==> src/rtl/memoutsel_pkg.sv <==
// Shared constants and the modulo bank-pointer increment for the N-bank output selector.
package memoutsel_pkg;

    localparam int MEMOUTSEL_MAX_BANKS = 16;
    localparam int DROP_CNT_W          = 16;
    localparam int PTR_MAX_W           = $clog2(MEMOUTSEL_MAX_BANKS);

    // Wraps to 0 after the last bank so non-power-of-2 bank counts work.
    function automatic logic [PTR_MAX_W-1:0] ptr_inc(input logic [PTR_MAX_W-1:0] p,
                                                     input int num_banks);
        return (int'(p) == num_banks - 1) ? '0 : p + PTR_MAX_W'(1);
    endfunction

endpackage

==> src/rtl/memoutsel_bank_ctrl.sv <==
// Circular bank queue control: write/read pointers, fill count, ready/valid,
// one-hot write gate and sticky overflow/underflow flags.
module memoutsel_bank_ctrl
    import memoutsel_pkg::*;
#(
    parameter int NUM_BANKS = 2,
    parameter int BANK_W    = $clog2(NUM_BANKS)
) (
    input  logic                 iCLK,
    input  logic                 iRST,
    input  logic                 iWR_DONE,
    input  logic                 iRD_DONE,
    output logic [NUM_BANKS-1:0] oWR_SEL,
    output logic                 oWR_READY,
    output logic [BANK_W-1:0]    oRD_BANK,
    output logic                 oRD_VALID,
    output logic                 oOVF,
    output logic                 oUNF,
    output logic                 oWR_REJ
);
    localparam int CNT_W = $clog2(NUM_BANKS + 1);

    logic [BANK_W-1:0] r_wr_ptr;
    logic [BANK_W-1:0] r_rd_ptr;
    logic [CNT_W-1:0]  r_cnt;
    logic              r_ovf;
    logic              r_unf;
    logic              w_wr_acc;
    logic              w_rd_acc;

    // Acceptance uses the pre-edge count, so a read never frees room for a same-cycle write.
    assign oWR_READY = (r_cnt < CNT_W'(NUM_BANKS));
    assign oRD_VALID = (r_cnt != '0);
    assign w_wr_acc  = iWR_DONE && oWR_READY;
    assign w_rd_acc  = iRD_DONE && oRD_VALID;
    assign oWR_REJ   = iWR_DONE && !oWR_READY;
    assign oRD_BANK  = r_rd_ptr;
    assign oOVF      = r_ovf;
    assign oUNF      = r_unf;

    always_comb begin
        oWR_SEL = '0;
        for (int k = 0; k < NUM_BANKS; k++)
            oWR_SEL[k] = oWR_READY && (r_wr_ptr == BANK_W'(k));
    end

    always_ff @(posedge iCLK) begin
        if (iRST) begin
            r_wr_ptr <= '0;
            r_rd_ptr <= '0;
            r_cnt    <= '0;
            r_ovf    <= 1'b0;
            r_unf    <= 1'b0;
        end else begin
            if (w_wr_acc)
                r_wr_ptr <= BANK_W'(ptr_inc(PTR_MAX_W'(r_wr_ptr), NUM_BANKS));
            if (w_rd_acc)
                r_rd_ptr <= BANK_W'(ptr_inc(PTR_MAX_W'(r_rd_ptr), NUM_BANKS));
            case ({w_wr_acc, w_rd_acc})
                2'b10:   r_cnt <= r_cnt + CNT_W'(1);
                2'b01:   r_cnt <= r_cnt - CNT_W'(1);
                default: r_cnt <= r_cnt;
            endcase
            if (oWR_REJ)
                r_ovf <= 1'b1;
            if (iRD_DONE && !oRD_VALID)
                r_unf <= 1'b1;
        end
    end

endmodule

==> src/rtl/memoutsel_nbank.sv <==
// N-bank memory output selector: bank queue control plus registered read-data mux.
// Optional MEMOUTSEL_DROP_CNT_EN adds a saturating count of rejected writes (oDROP_CNT).
module memoutsel_nbank
    import memoutsel_pkg::*;
#(
    parameter int DATA_WIDTH = 640,
    parameter int NUM_BANKS  = 2,
    parameter int BANK_W     = $clog2(NUM_BANKS)
) (
    input  logic                            iCLK,
    input  logic                            iRST,
    input  logic [NUM_BANKS*DATA_WIDTH-1:0] iMEMOUT,
    input  logic                            iWR_DONE,
    input  logic                            iRD_DONE,
    output logic [NUM_BANKS-1:0]            oWR_SEL,
    output logic                            oWR_READY,
    output logic [BANK_W-1:0]               oRD_BANK,
    output logic                            oRD_VALID,
    output logic [DATA_WIDTH-1:0]           oMEMOUT_0X,
    output logic                            oOVF,
    output logic                            oUNF
`ifdef MEMOUTSEL_DROP_CNT_EN
    ,
    output logic [DROP_CNT_W-1:0]           oDROP_CNT
`endif
);
    logic [DATA_WIDTH-1:0] r_memout;
    logic [DATA_WIDTH-1:0] w_rd_data;
    logic                  w_wr_rej;

    memoutsel_bank_ctrl #(
        .NUM_BANKS (NUM_BANKS),
        .BANK_W    (BANK_W)
    ) u_ctrl (
        .iCLK      (iCLK),
        .iRST      (iRST),
        .iWR_DONE  (iWR_DONE),
        .iRD_DONE  (iRD_DONE),
        .oWR_SEL   (oWR_SEL),
        .oWR_READY (oWR_READY),
        .oRD_BANK  (oRD_BANK),
        .oRD_VALID (oRD_VALID),
        .oOVF      (oOVF),
        .oUNF      (oUNF),
        .oWR_REJ   (w_wr_rej)
    );

    always_comb begin
        w_rd_data = '0;
        for (int k = 0; k < NUM_BANKS; k++)
            if (oRD_BANK == BANK_W'(k))
                w_rd_data = iMEMOUT[k*DATA_WIDTH +: DATA_WIDTH];
    end

    // Sampled every cycle regardless of oRD_VALID; one cycle behind an rd_ptr change.
    always_ff @(posedge iCLK) begin
        if (iRST)
            r_memout <= '0;
        else
            r_memout <= w_rd_data;
    end

    assign oMEMOUT_0X = r_memout;

`ifdef MEMOUTSEL_DROP_CNT_EN
    logic [DROP_CNT_W-1:0] r_drop_cnt;

    always_ff @(posedge iCLK) begin
        if (iRST)
            r_drop_cnt <= '0;
        else if (w_wr_rej && (r_drop_cnt != '1))
            r_drop_cnt <= r_drop_cnt + DROP_CNT_W'(1);
    end

    assign oDROP_CNT = r_drop_cnt;
`else
    logic w_unused_rej;
    assign w_unused_rej = w_wr_rej;
`endif

endmodule

==> config.mk <==
export PLATFORM = asap7
export DESIGN_NAME = memoutsel_nbank
export DESIGN_NICKNAME = d
export VERILOG_FILES = /design/src/rtl/memoutsel_pkg.sv /design/src/rtl/memoutsel_bank_ctrl.sv /design/src/rtl/memoutsel_nbank.sv
export SDC_FILE = /design/constraint.sdc
export NUM_CORES = 1
export LEC_CHECK = 0
export ABC_AREA = 1
export ABC_CLOCK_PERIOD_IN_PS = 190
export BUFFER_PORTS_ARGS = -buffer_cell BUFx4_ASAP7_75t_R
export CORE_AREA = 1 1 65.6 65.8
export CORNER = TC
export CTS_BUF_LIST = BUFx4_ASAP7_75t_R
export CTS_CLUSTER_SIZE = 25
export DETAILED_ROUTE_END_ITERATION = 12
export DIE_AREA = 0 0 66.6 66.8
export GPL_ROUTABILITY_DRIVEN = 0
export HOLD_SLACK_MARGIN = 2.0
export PLACE_DENSITY = 0.39
export SETUP_SLACK_MARGIN = 50.0
export SLEW_MARGIN = 20
export SYNTH_ARGS = -nofsm -noshare
export SYNTH_HDL_FRONTEND = slang
export SYNTH_HIERARCHICAL = 1
export SYNTH_MINIMUM_KEEP_SIZE = 0
export SYNTH_SLANG_ARGS = --single-unit
==> constraint.sdc <==
# times in ps, capacitances in fF
create_clock -name iCLK -period 190 [get_ports iCLK]
set_input_delay 19 -clock iCLK [delete_from_list [all_inputs] [get_ports iCLK]]
set_output_delay 19 -clock iCLK [all_outputs]
set_load 3 [all_outputs]
==> summary.txt, run 1 <==
Layout area overhead: 117%
Sequential share of the synthesized area: 0.435
Vias per cell: 5.72
Detailed-route wire length: 34,200 microns
Post-route cell area: 940 sq um
Chip height: 66.8 microns
Final Hold Viols: 640
Hold Crit Class: input pin to flop
Clk_skew: 10.1 ps
Final setup violation count: 1,289
DP HPWL: 28,700 microns
Global Route Usage Sum: 0.0848
Share of layout cells above drive strength 1: 0.651
FFs w/ async S/R, synth: 0
RSZ-0062 raised after global routing: yes
Clk network pwr share: 0.271
Pins over their slew limit: 0
Total Nets Final: 9,812
M2 wire length: 11,400 microns
Syn Nets: 4,739
Final worst slack: -115 ps
First DRT Iteration DRCs: 474
First-pass GRT wire length: 40,900 microns
Fmax: 3280 MHz
Max transition margin: 0.289
Yosys top cell by area: DFFHQNx1
Die area: 4450 sq um
Most common flop cell mapped by yosys: DFFHQNx1
Startpoint Class: flop
Layout Utilization: 0.226
WP data required: 319 ps
Worst setup EP type: flop
Max-cap check violation count: 0
CP Data Arrival Time: 433 ps
Vias in the first global route: 44,338
YS warnings: 33
Worst-Margin Slew: 227 ps
Placed insts: 6,109
Post-Place Setup Slack: -109 ps
Core ar.: 4160 sq um
Kind of critical path: flop to flop
Sw Pwr: 4.36 mW
P_int: 9.05 mW
H-tree depth: 4
Status: finished, violations left
Syn Area/Cell: 0.125 sq um
Antenna cells: 0
FP Rows: 239
Worst-path clk slew: 20 ps
M3 wire len: 15,200 microns
Pwr dens: 14,300 nW/um^2
Combinational share of power: 0.389
Dominant cells by area after synthesis: DFFHQNx1, NOR2x1, OAI21x1, INVx1, BUFx6f
Antenna Nets Post-Route: 0
Later-pin clock latency in the skew report: 146 ps
Die width: 66.6 microns
Seq pwr share: 0.340
DR WL/cell: 3.66 microns
Non-Filler Instances: 9,336
Post-layout min period: 305 ps
Synth cell types: 25
Mapped Cells: 3,455
Tcrit/Tclk final: 1.60
Total gr overflow: 0
Drt drc: 0
# port buffers: 1,930
Worst VDD drop: 6620 uV
Top sig layer: M7
Failing checks: hold timing, setup timing
Clock buffer count from CTS: 144
Post-synth top area share: 0.435
Worst hold margin: -65.0 ps
# IOs: 1,931
Via count: 53,429
LEAKAGE: 933 nW
CTS tree: built
Starting Density: 0.104
Post-Syn Area: 433 sq um
Clk sinks: 646
Root buf cell: BUFx4
Pin count of the biggest net entering global routing: 68
Placed instance area: 653 sq um
Longest Clk Path Bufs: 4
DR pass1 iterations: 5
Synthesis-stage register bit count: 646
Switching Share: 0.325
Crit Path Max Fanout: 6
M4 routed WL: 5220 microns
final cells by class:
class | count | area (sq um)
timing repair inverter | 1 | 0.219
sequential | 646 | 188
timing repair buffer | 5139 | 478
clock buffer | 191 | 19.5
fill | 18072 | 3220
multi-input combinational | 1943 | 200
inverter | 653 | 29.8
tap | 719 | 21.0
clock inverter | 44 | 2.74
power groups by stage:
stage	logic, mW	registers (mW)	clock network [mW]
floorplan	1.70	4.61	0
global placement	3.61	4.70	0
detailed placement	3.61	4.69	0
CTS	4.29	4.57	3.74
global route	5.46	4.58	3.94
finish	5.21	4.56	3.64
metal layers:
layer,track usage,up-vias
M1,-,20388
M6,0.00314,10
M5,0.0399,18
M7,0,-
M4,0.0748,1350
M3,0.155,3767
M2,0.150,27896
kinds of logic after synthesis:
kind of cell           Yosys count  share of synthesized area
AND/OR/NAND/NOR               1291                      0.262
buffers and inverters          866                      0.127
flip-flops                     646                      0.435
AO/OA/AOI/OAI                  652                      0.176
critical path, cell delays in order, from the launching register on:
cell      delay [ps]
DFFHQNx1          55
BUFx6f            23
INVx11             7
BUFx3             19
BUFx12f           22
BUFx12f           22
INVx13            11
BUFx6f            24
BUFx12f           18
BUFx6f            20
BUFx12f           18
NOR2x2            13
NOR2x1            11
path summary, 6_finish.rpt:
check	from	end	slack, ps	cells after the start
worst min-delay path	iMEMOUT[212]	oMEMOUT_0X[212]	-65	5
worst max-delay path	u_ctrl/oRD_BANK	oMEMOUT_0X[331]	-115	12
worst max register to register	u_ctrl/oRD_BANK	oMEMOUT_0X[331]	-115	12
worst min register to register	u_ctrl/oOVF	u_ctrl/oOVF	68	2
sequential cells by signal, indices dropped and copies added, names as in the netlist:
name,flops
u_ctrl/r_cnt,2
u_ctrl/r_wr_ptr,1
u_ctrl/oOVF,1
u_ctrl/oRD_BANK,1
u_ctrl/oUNF,1
oMEMOUT_0X,640
through the flow:
stage               power (mW)  TNS [ps]
global route              14.0   -137958
floorplan                 6.31     -3116
detailed placement        8.31    -42879
finish                    13.4   -102727
global placement          8.31    -43406
CTS                       12.6   -121233
cells in the final DEF (no fill, tap or decap), drive strengths merged:
cell / n
INV: 697
NAND3: 1
CKINVDC: 1
NOR2: 1285
AND3: 1
AOI21: 5
OAI21: 642
BUF: 5330
DFFHQN: 646
NAND2: 1
OA21: 5
AND2: 1
NOR3: 1
OR3: 1
Yosys cell counts (3+ instances only):
library cell / instances
INVx1: 649
OAI21x1: 642
BUFx8: 10
AOI21x1: 5
DFFHQNx1: 646
BUFx6f: 81
BUFx2: 12
BUFx4: 3
BUFx5: 8
BUFx3: 41
BUFx4f: 54
OA21x2: 5
NOR2x1: 1283
repair_timing:
| action | in CTS | in global routing |
|---|---|---|
| gates resized for setup | 471 | 441 |
| endpoints found under the setup margin | 1292 | 1292 |
| setup buffers | 16 | 73 |
| hold endpoints to repair | 646 | 646 |
| pin swaps | 24 | 116 |
| hold buffers | 1278 | 1557 |
| cloned | 20 | 48 |
No activity file was read; power rests on OpenSTA's default activity.
==> run 2: changes to the inputs <==
--- a/config.mk
+++ b/config.mk
@@ -8,19 +8,17 @@
 export ABC_AREA = 1
 export ABC_CLOCK_PERIOD_IN_PS = 190
 export BUFFER_PORTS_ARGS = -buffer_cell BUFx4_ASAP7_75t_R
-export CORE_AREA = 1 1 65.6 65.8
+export CORE_AREA = 1 1 65.8 66
 export CORNER = TC
 export CTS_BUF_LIST = BUFx4_ASAP7_75t_R
 export CTS_CLUSTER_SIZE = 25
 export DETAILED_ROUTE_END_ITERATION = 12
-export DIE_AREA = 0 0 66.6 66.8
+export DIE_AREA = 0 0 66.8 67
 export GPL_ROUTABILITY_DRIVEN = 0
 export HOLD_SLACK_MARGIN = 2.0
-export PLACE_DENSITY = 0.39
+export PLACE_DENSITY = 0.37
 export SETUP_SLACK_MARGIN = 50.0
 export SLEW_MARGIN = 20
 export SYNTH_ARGS = -nofsm -noshare
 export SYNTH_HDL_FRONTEND = slang
-export SYNTH_HIERARCHICAL = 1
-export SYNTH_MINIMUM_KEEP_SIZE = 0
 export SYNTH_SLANG_ARGS = --single-unit
==> summary.txt, run 2 <==
Placed insts: 5,357 (was 6,109)
WP data required: 171 ps (was 319 ps)
LEAKAGE: 867 nW (was 933 nW)
M2 wire length: 11,000 microns (was 11,400 microns)
Vias in the first global route: 40,683 (was 44,338)
DP HPWL: 28,100 microns (was 28,700 microns)
Slowest-stage cell, CP: DFFHQNx3 (was DFFHQNx1)
Clk sinks: 646 (unchanged)
Most common flop cell mapped by yosys: DFFHQNx1 (unchanged)
Max-cap check violation count: 0 (unchanged)
Die width: 66.8 microns (was 66.6 microns)
Synthesis-stage register bit count: 646 (unchanged)
Post-synth top area share: 0.511 (was 0.435)
Top post-synthesis cells by count: OA21x2, INVx1, DFFHQNx1, BUFx2, BUFx6f (was NOR2x1, INVx1, DFFHQNx1, OAI21x1, BUFx6f)
Antenna Nets Post-Route: 0 (unchanged)
Worst setup EP type: output port (was flop)
M4 routed WL: 4910 microns (was 5220 microns)
Number of fill cells: 17,714 (was 18,072)
YS warnings: 1 (was 33)
Drt drc: 0 (unchanged)
Most numerous cell on the critical path: BUFx12f (unchanged)
Root buf cell: BUFx4 (unchanged)
CTS tree: built (unchanged)
Final setup violation count: 1,288 (was 1,289)
Final Hold Viols: 642 (was 640)
Later-pin clock latency in the skew report: 147 ps (was 146 ps)
Layout area overhead: 126% (was 117%)
Layout Utilization: 0.198 (was 0.226)
Worst path cell trace: BUFx6f > INVx8 > BUFx12f > BUFx12f > BUFx12f (was BUFx6f > INVx11 > BUFx3 > BUFx12f > BUFx12f > INVx13 > BUFx6f > BUFx12f > BUFx6f > BUFx12f > NOR2x2 > NOR2x1)
Clock buffer count from CTS: 143 (was 144)
Multi-input gate area: 133 sq um (was 200 sq um)
Number of flip-flops in the largest register: 640 (unchanged)
Tcrit/Tclk final: 1.74 (was 1.60)
Kind of critical path: flop to output port (was flop to flop)
Antenna cells: 0 (unchanged)
Worst VDD drop: 7540 uV (was 6620 uV)
# IOs: 1,931 (unchanged)
Starting Density: 0.0878 (was 0.104)
Status: finished, violations left (unchanged)
Placed instance area: 583 sq um (was 653 sq um)
Dominant cells by area after synthesis: DFFHQNx1, OA21x2, INVx1, BUFx2, BUFx6f (was DFFHQNx1, NOR2x1, OAI21x1, INVx1, BUFx6f)
Max stage delay on crit path: 72 ps (was 55 ps)
Detailed-route wire length: 32,900 microns (was 34,200 microns)
Non-Filler Instances: 8,155 (was 9,336)
Final worst slack: -141 ps (was -115 ps)
CP Data Arrival Time: 312 ps (was 433 ps)
FFs w/ async S/R, synth: 0 (unchanged)
Clk_skew: 13.3 ps (was 10.1 ps)
Global Route Usage Sum: 0.0824 (was 0.0848)
Post-Syn Area: 369 sq um (was 433 sq um)
Commonest non-fill, non-tap cell in the layout: BUFx2 (unchanged)
First DRT Iteration DRCs: 484 (was 474)
FP Rows: 240 (was 239)
Total Nets Final: 8,620 (was 9,812)
Sequential standard cell area: 188 sq um (about the same)
# port buffers: 1,930 (unchanged)
Fmax: 3020 MHz (was 3280 MHz)
Mapped Cells: 2,815 (was 3,455)
Pin count of the biggest net entering global routing: 66 (was 68)
Via count: 48,249 (was 53,429)
Count leader, synth: OA21x2 (was NOR2x1)
Hold Crit Class: input pin to flop (unchanged)
Total gr overflow: 0 (unchanged)
Worst hold margin: -76.9 ps (was -65.0 ps)
Longest Clk Path Bufs: 4 (unchanged)
M3 wire len: 14,300 microns (was 15,200 microns)
Die area: 4480 sq um (was 4450 sq um)
Yosys top cell by area: DFFHQNx1 (unchanged)
DR pass1 iterations: 4 (was 5)
First-pass GRT wire length: 39,700 microns (was 40,900 microns)
Max transition margin: 0.451 (was 0.289)
Syn Nets: 4,099 (was 4,739)
DR WL/cell: 4.03 microns (was 3.66 microns)
Post-route cell area: 832 sq um (was 940 sq um)
Syn Area/Cell: 0.131 sq um (was 0.125 sq um)
H-tree depth: 4 (unchanged)
Startpoint Class: flop (unchanged)
Crit Path Max Fanout: 2 (was 6)
Worst-path clk slew: 19 ps (was 20 ps)
Share of layout cells above drive strength 1: 0.833 (was 0.651)
Core ar.: 4200 sq um (was 4160 sq um)
Synth cell types: 19 (was 25)
Sequential share of the synthesized area: 0.511 (was 0.435)
Most frequent cells in the layout: BUFx2, BUFx4, OA21x2 (was BUFx2, BUFx4, NOR2x1)
Failing checks: hold timing, setup timing (unchanged)
Chip height: 67 microns (was 66.8 microns)
Worst-Margin Slew: 176 ps (was 227 ps)
Pwr dens: 15,600 nW/um^2 (was 14,300 nW/um^2)
Pins over their slew limit: 0 (unchanged)
RSZ-0062 raised after global routing: yes (unchanged)
Vias per cell: 5.92 (was 5.72)
Post-layout min period: 331 ps (was 305 ps)
==> run 2: routing by layer <==
layer | global-route usage | share of wire | vias to the layer above
M2 | 0.144 | 0.33 | 25194
M5 | 0.0516 | 0.083 | 8
M1 | - | - | 18012
M3 | 0.144 | 0.43 | 3656
M6 | 0.000951 | 0.00027 | 6
M4 | 0.0716 | 0.15 | 1373
M7 | 0 | 0 | -
==> run 2: final timing paths <==
path,slack (ps),endpoint,cells after the start,start
setup reg to reg,-108,oMEMOUT_0X[440],10,u_ctrl.oRD_BANK
hold / removal,-77,oMEMOUT_0X[347],3,iMEMOUT[987]
hold reg to reg,70,u_ctrl.oUNF,2,u_ctrl.oUNF
setup / recovery,-141,oRD_BANK,5,u_ctrl.oRD_BANK
==> run 2: kinds of logic after synthesis <==
kind of cell           share of synthesized area
AO/OA/AOI/OAI                              0.358
buffers and inverters                      0.128
flip-flops                                 0.511
AND/OR/NAND/NOR                          0.00301
==> run 2: power by group <==
part           switching [mW]  internal [mW]
combinational            1.86           2.87
clock                    1.79           1.88
sequential              0.176           4.40
total                    3.82           9.14
==> run 2: per-stage QoR <==
stage / setup WS [ps] / power (mW) / TNS [ps]
after floorplan: -6.32 / 6.16 / -3534
after global placement: -80.0 / 8.07 / -36774
after detailed placement: -84.8 / 8.07 / -37034
after CTS: -175 / 12.5 / -112795
after global routing: -185 / 13.5 / -131948
final: -141 / 13.0 / -98083
==> run 2: repair_timing <==
item                                    in CTS  in global routing
gates cloned                                 8                 20
endpoints found under the setup margin    1293               1293
hold buffers                              1126               1361
endpoints found under the hold margin      646                646
gates resized for setup                   1393                 75
pin swaps                                   10                 84
setup buffers                               15                 26
==> run 2: critical path: cells and delay by family, from the launching register on <==
kind,cells,cell delay [ps]
buffers and inverters,5,84
DFF,1,72
==> run 2: area by class of cell <==
| type | instances | area share |
|---|---|---|
| flip-flops and latches | 646 | 0.227 |
| multi-input cells | 1303 | 0.160 |
| well taps | 722 | 0.0253 |
| clock buffers | 195 | 0.0239 |
| repair buffers | 4591 | 0.525 |
| inverters | 651 | 0.0357 |
| clock inverters | 47 | 0.00340 |
==> run 3: changes to the inputs <==
--- a/config.mk
+++ b/config.mk
@@ -6,17 +6,17 @@
 export NUM_CORES = 1
 export LEC_CHECK = 0
 export ABC_AREA = 1
-export ABC_CLOCK_PERIOD_IN_PS = 190
+export ABC_CLOCK_PERIOD_IN_PS = 410
 export BUFFER_PORTS_ARGS = -buffer_cell BUFx4_ASAP7_75t_R
-export CORE_AREA = 1 1 65.8 66
+export CORE_AREA = 1 1 64.7 64.9
 export CORNER = TC
 export CTS_BUF_LIST = BUFx4_ASAP7_75t_R
 export CTS_CLUSTER_SIZE = 25
 export DETAILED_ROUTE_END_ITERATION = 12
-export DIE_AREA = 0 0 66.8 67
+export DIE_AREA = 0 0 65.7 65.9
 export GPL_ROUTABILITY_DRIVEN = 0
 export HOLD_SLACK_MARGIN = 2.0
-export PLACE_DENSITY = 0.37
+export PLACE_DENSITY = 0.33
 export SETUP_SLACK_MARGIN = 50.0
 export SLEW_MARGIN = 20
 export SYNTH_ARGS = -nofsm -noshare
==> constraint.sdc (replaced) <==
# times in ps, capacitances in fF
create_clock -name iCLK -period 410 [get_ports iCLK]
set_input_delay 41 -clock iCLK [delete_from_list [all_inputs] [get_ports iCLK]]
set_output_delay 41 -clock iCLK [all_outputs]
set_load 3 [all_outputs]
==> summary.txt, run 3 (synthesis gave the netlist of run 2 again) <==
Status: finished, violations left (unchanged)
Failing checks: hold timing (was hold timing, setup timing)
Root buf cell: BUFx4 (unchanged)
Antenna Nets Post-Route: 0 (unchanged)
Core ar.: 4060 sq um (was 4200 sq um)
Share of layout cells above drive strength 1: 0.822 (was 0.833)
Vias per cell: 5.99 (was 5.92)
WP data required: 543 ps (was 171 ps)
First-pass GRT wire length: 39,000 microns (was 39,700 microns)
Max transition margin: 0.370 (was 0.451)
Worst path cell trace: BUFx3 > BUFx6f > BUFx10 > BUFx24 > BUFx16f > OA21x2 > OA21x2 (was BUFx6f > INVx8 > BUFx12f > BUFx12f > BUFx12f)
H-tree depth: 4 (unchanged)
First DRT Iteration DRCs: 411 (was 484)
Longest Clk Path Bufs: 4 (unchanged)
Number of fill cells: 17,716 (was 17,714)
Multi-input gate area: 133 sq um (about the same)
Global Route Usage Sum: 0.0836 (was 0.0824)
Clk sinks: 646 (unchanged)
Die area: 4330 sq um (was 4480 sq um)
Number of flip-flops in the largest register: 640 (unchanged)
Pin count of the biggest net entering global routing: 103 (was 66)
Worst hold margin: -58.0 ps (was -76.9 ps)
Later-pin clock latency in the skew report: 146 ps (was 147 ps)
FP Rows: 236 (was 240)
Clock buffer count from CTS: 142 (was 143)
Die width: 65.7 microns (was 66.8 microns)
Tcrit/Tclk final: 0.935
Worst-path clk slew: 18 ps (was 19 ps)
Starting Density: 0.0909 (was 0.0878)
Setup TNS: 0 ps (was -98,083 ps)
Fmax: 2610 MHz
# IOs: 1,931 (unchanged)
Overall power: 5.80 mW (was 13.0 mW)
Max-cap check violation count: 0 (unchanged)
Clk_skew: 11.8 ps (was 13.3 ps)
Post-layout min period: 383 ps
Worst VDD drop: 2340 uV (was 7540 uV)
DP HPWL: 27,000 microns (was 28,100 microns)
Placed instance area: 576 sq um (was 583 sq um)
Max stage delay on crit path: 72 ps (about the same)
CP Data Arrival Time: 517 ps (was 312 ps)
Drt drc: 0 (unchanged)
DR pass1 iterations: 7 (was 4)
Chip height: 65.9 microns (was 67 microns)
Final worst slack: 26.6 ps (was -141 ps)
Layout Utilization: 0.194 (was 0.198)
Crit Path Max Fanout: 20 (was 2)
Vias in the first global route: 39,941 (was 40,683)
DR WL/cell: 3.99 microns (was 4.03 microns)
Layout area overhead: 113% (was 126%)
Via count: 48,101 (was 48,249)
Sequential standard cell area: 188 sq um (about the same)
LEAKAGE: 768 nW (was 867 nW)
Slowest-stage cell, CP: DFFHQNx3 (unchanged)
Most frequent cells in the layout: BUFx2, BUFx4, OA21x2 (unchanged)
Commonest non-fill, non-tap cell in the layout: BUFx2 (unchanged)
Hold Crit Class: input pin to flop (unchanged)
Detailed-route wire length: 32,100 microns (was 32,900 microns)
Pwr dens: 7380 nW/um^2 (was 15,600 nW/um^2)
Post-Place Setup Slack: 36.4 ps (was -84.8 ps)
CTS tree: built (unchanged)
Most numerous cell on the critical path: OA21x2 (was BUFx12f)
Final Hold Viols: 645 (was 642)
Worst-Margin Slew: 202 ps (was 176 ps)
Antenna cells: 0 (unchanged)
Post-route cell area: 785 sq um (was 832 sq um)
Total gr overflow: 0 (unchanged)
Startpoint Class: flop (unchanged)
Final setup violation count: 0 (was 1,288)
Total Nets Final: 8,517 (was 8,620)
Worst setup EP type: flop (was output port)
Pins over their slew limit: 0 (unchanged)
Kind of critical path: flop to flop (was flop to output port)
RSZ-0062 raised after global routing: yes (unchanged)
# port buffers: 1,930 (unchanged)
[run 3: layout make-up]
class	count	share of cell area
timing repair buffer	4489	0.499
sequential	646	0.240
multi-input combinational	1303	0.170
inverter	651	0.0367
tap	710	0.0264
clock buffer	198	0.0257
clock inverter	37	0.00303
[run 3: metrics by stage]
step	std cells	hold slack [ps]
final	8034	-58.0
after CTS	6676	-95.1
after global placement	5307	68.6
after detailed placement	5307	69.4
after floorplan	2815	35.7
after global routing	8034	-90.3
[run 3: path summary, 6_finish.rpt]
path                                 startpoint  cells after the start  slack [ps]         endpoint
worst min-delay path               iMEMOUT[798]                      3         -58  oMEMOUT_0X[158]
worst max register to register  u_ctrl.oRD_BANK                      7          27   oMEMOUT_0X[23]
worst min register to register      u_ctrl.oUNF                      2          70      u_ctrl.oUNF
worst max-delay path            u_ctrl.oRD_BANK                      7          27   oMEMOUT_0X[23]
[run 3: repair_timing]
item | CTS | global route
setup buffers | 11 | 10
setup endpoints to repair | 61 | 287
resized for setup | 31 | 15
cloned | 10 | 5
hold buffers | 1113 | 1341
pin swaps | 1 | 35
endpoints found under the hold margin | 646 | 646
[run 3: routing by layer]
| layer | global-route usage | routed length (microns) | vias up |
|---|---|---|---|
| M1 | - | - | 17800 |
| M2 | 0.155 | 11100 | 25233 |
| M3 | 0.147 | 13600 | 3637 |
| M4 | 0.0609 | 4230 | 1375 |
| M5 | 0.0538 | 3130 | 32 |
| M6 | 0.00118 | 31 | 24 |
| M7 | 0 | 3 | - |
[run 3: critical path, delay by kind of cell, from the launching register on]
kind                   cells  cell delay [ps]
flip-flops                 1               72
AO/OA/AOI/OAI              2               51
buffers and inverters      5              171
[run 3: report_power, final]
group	total [mW]	internal [mW]	switching [mW]
combinational	1.97	1.18	0.791
sequential	2.12	2.04	0.0758
clock	1.71	0.879	0.831
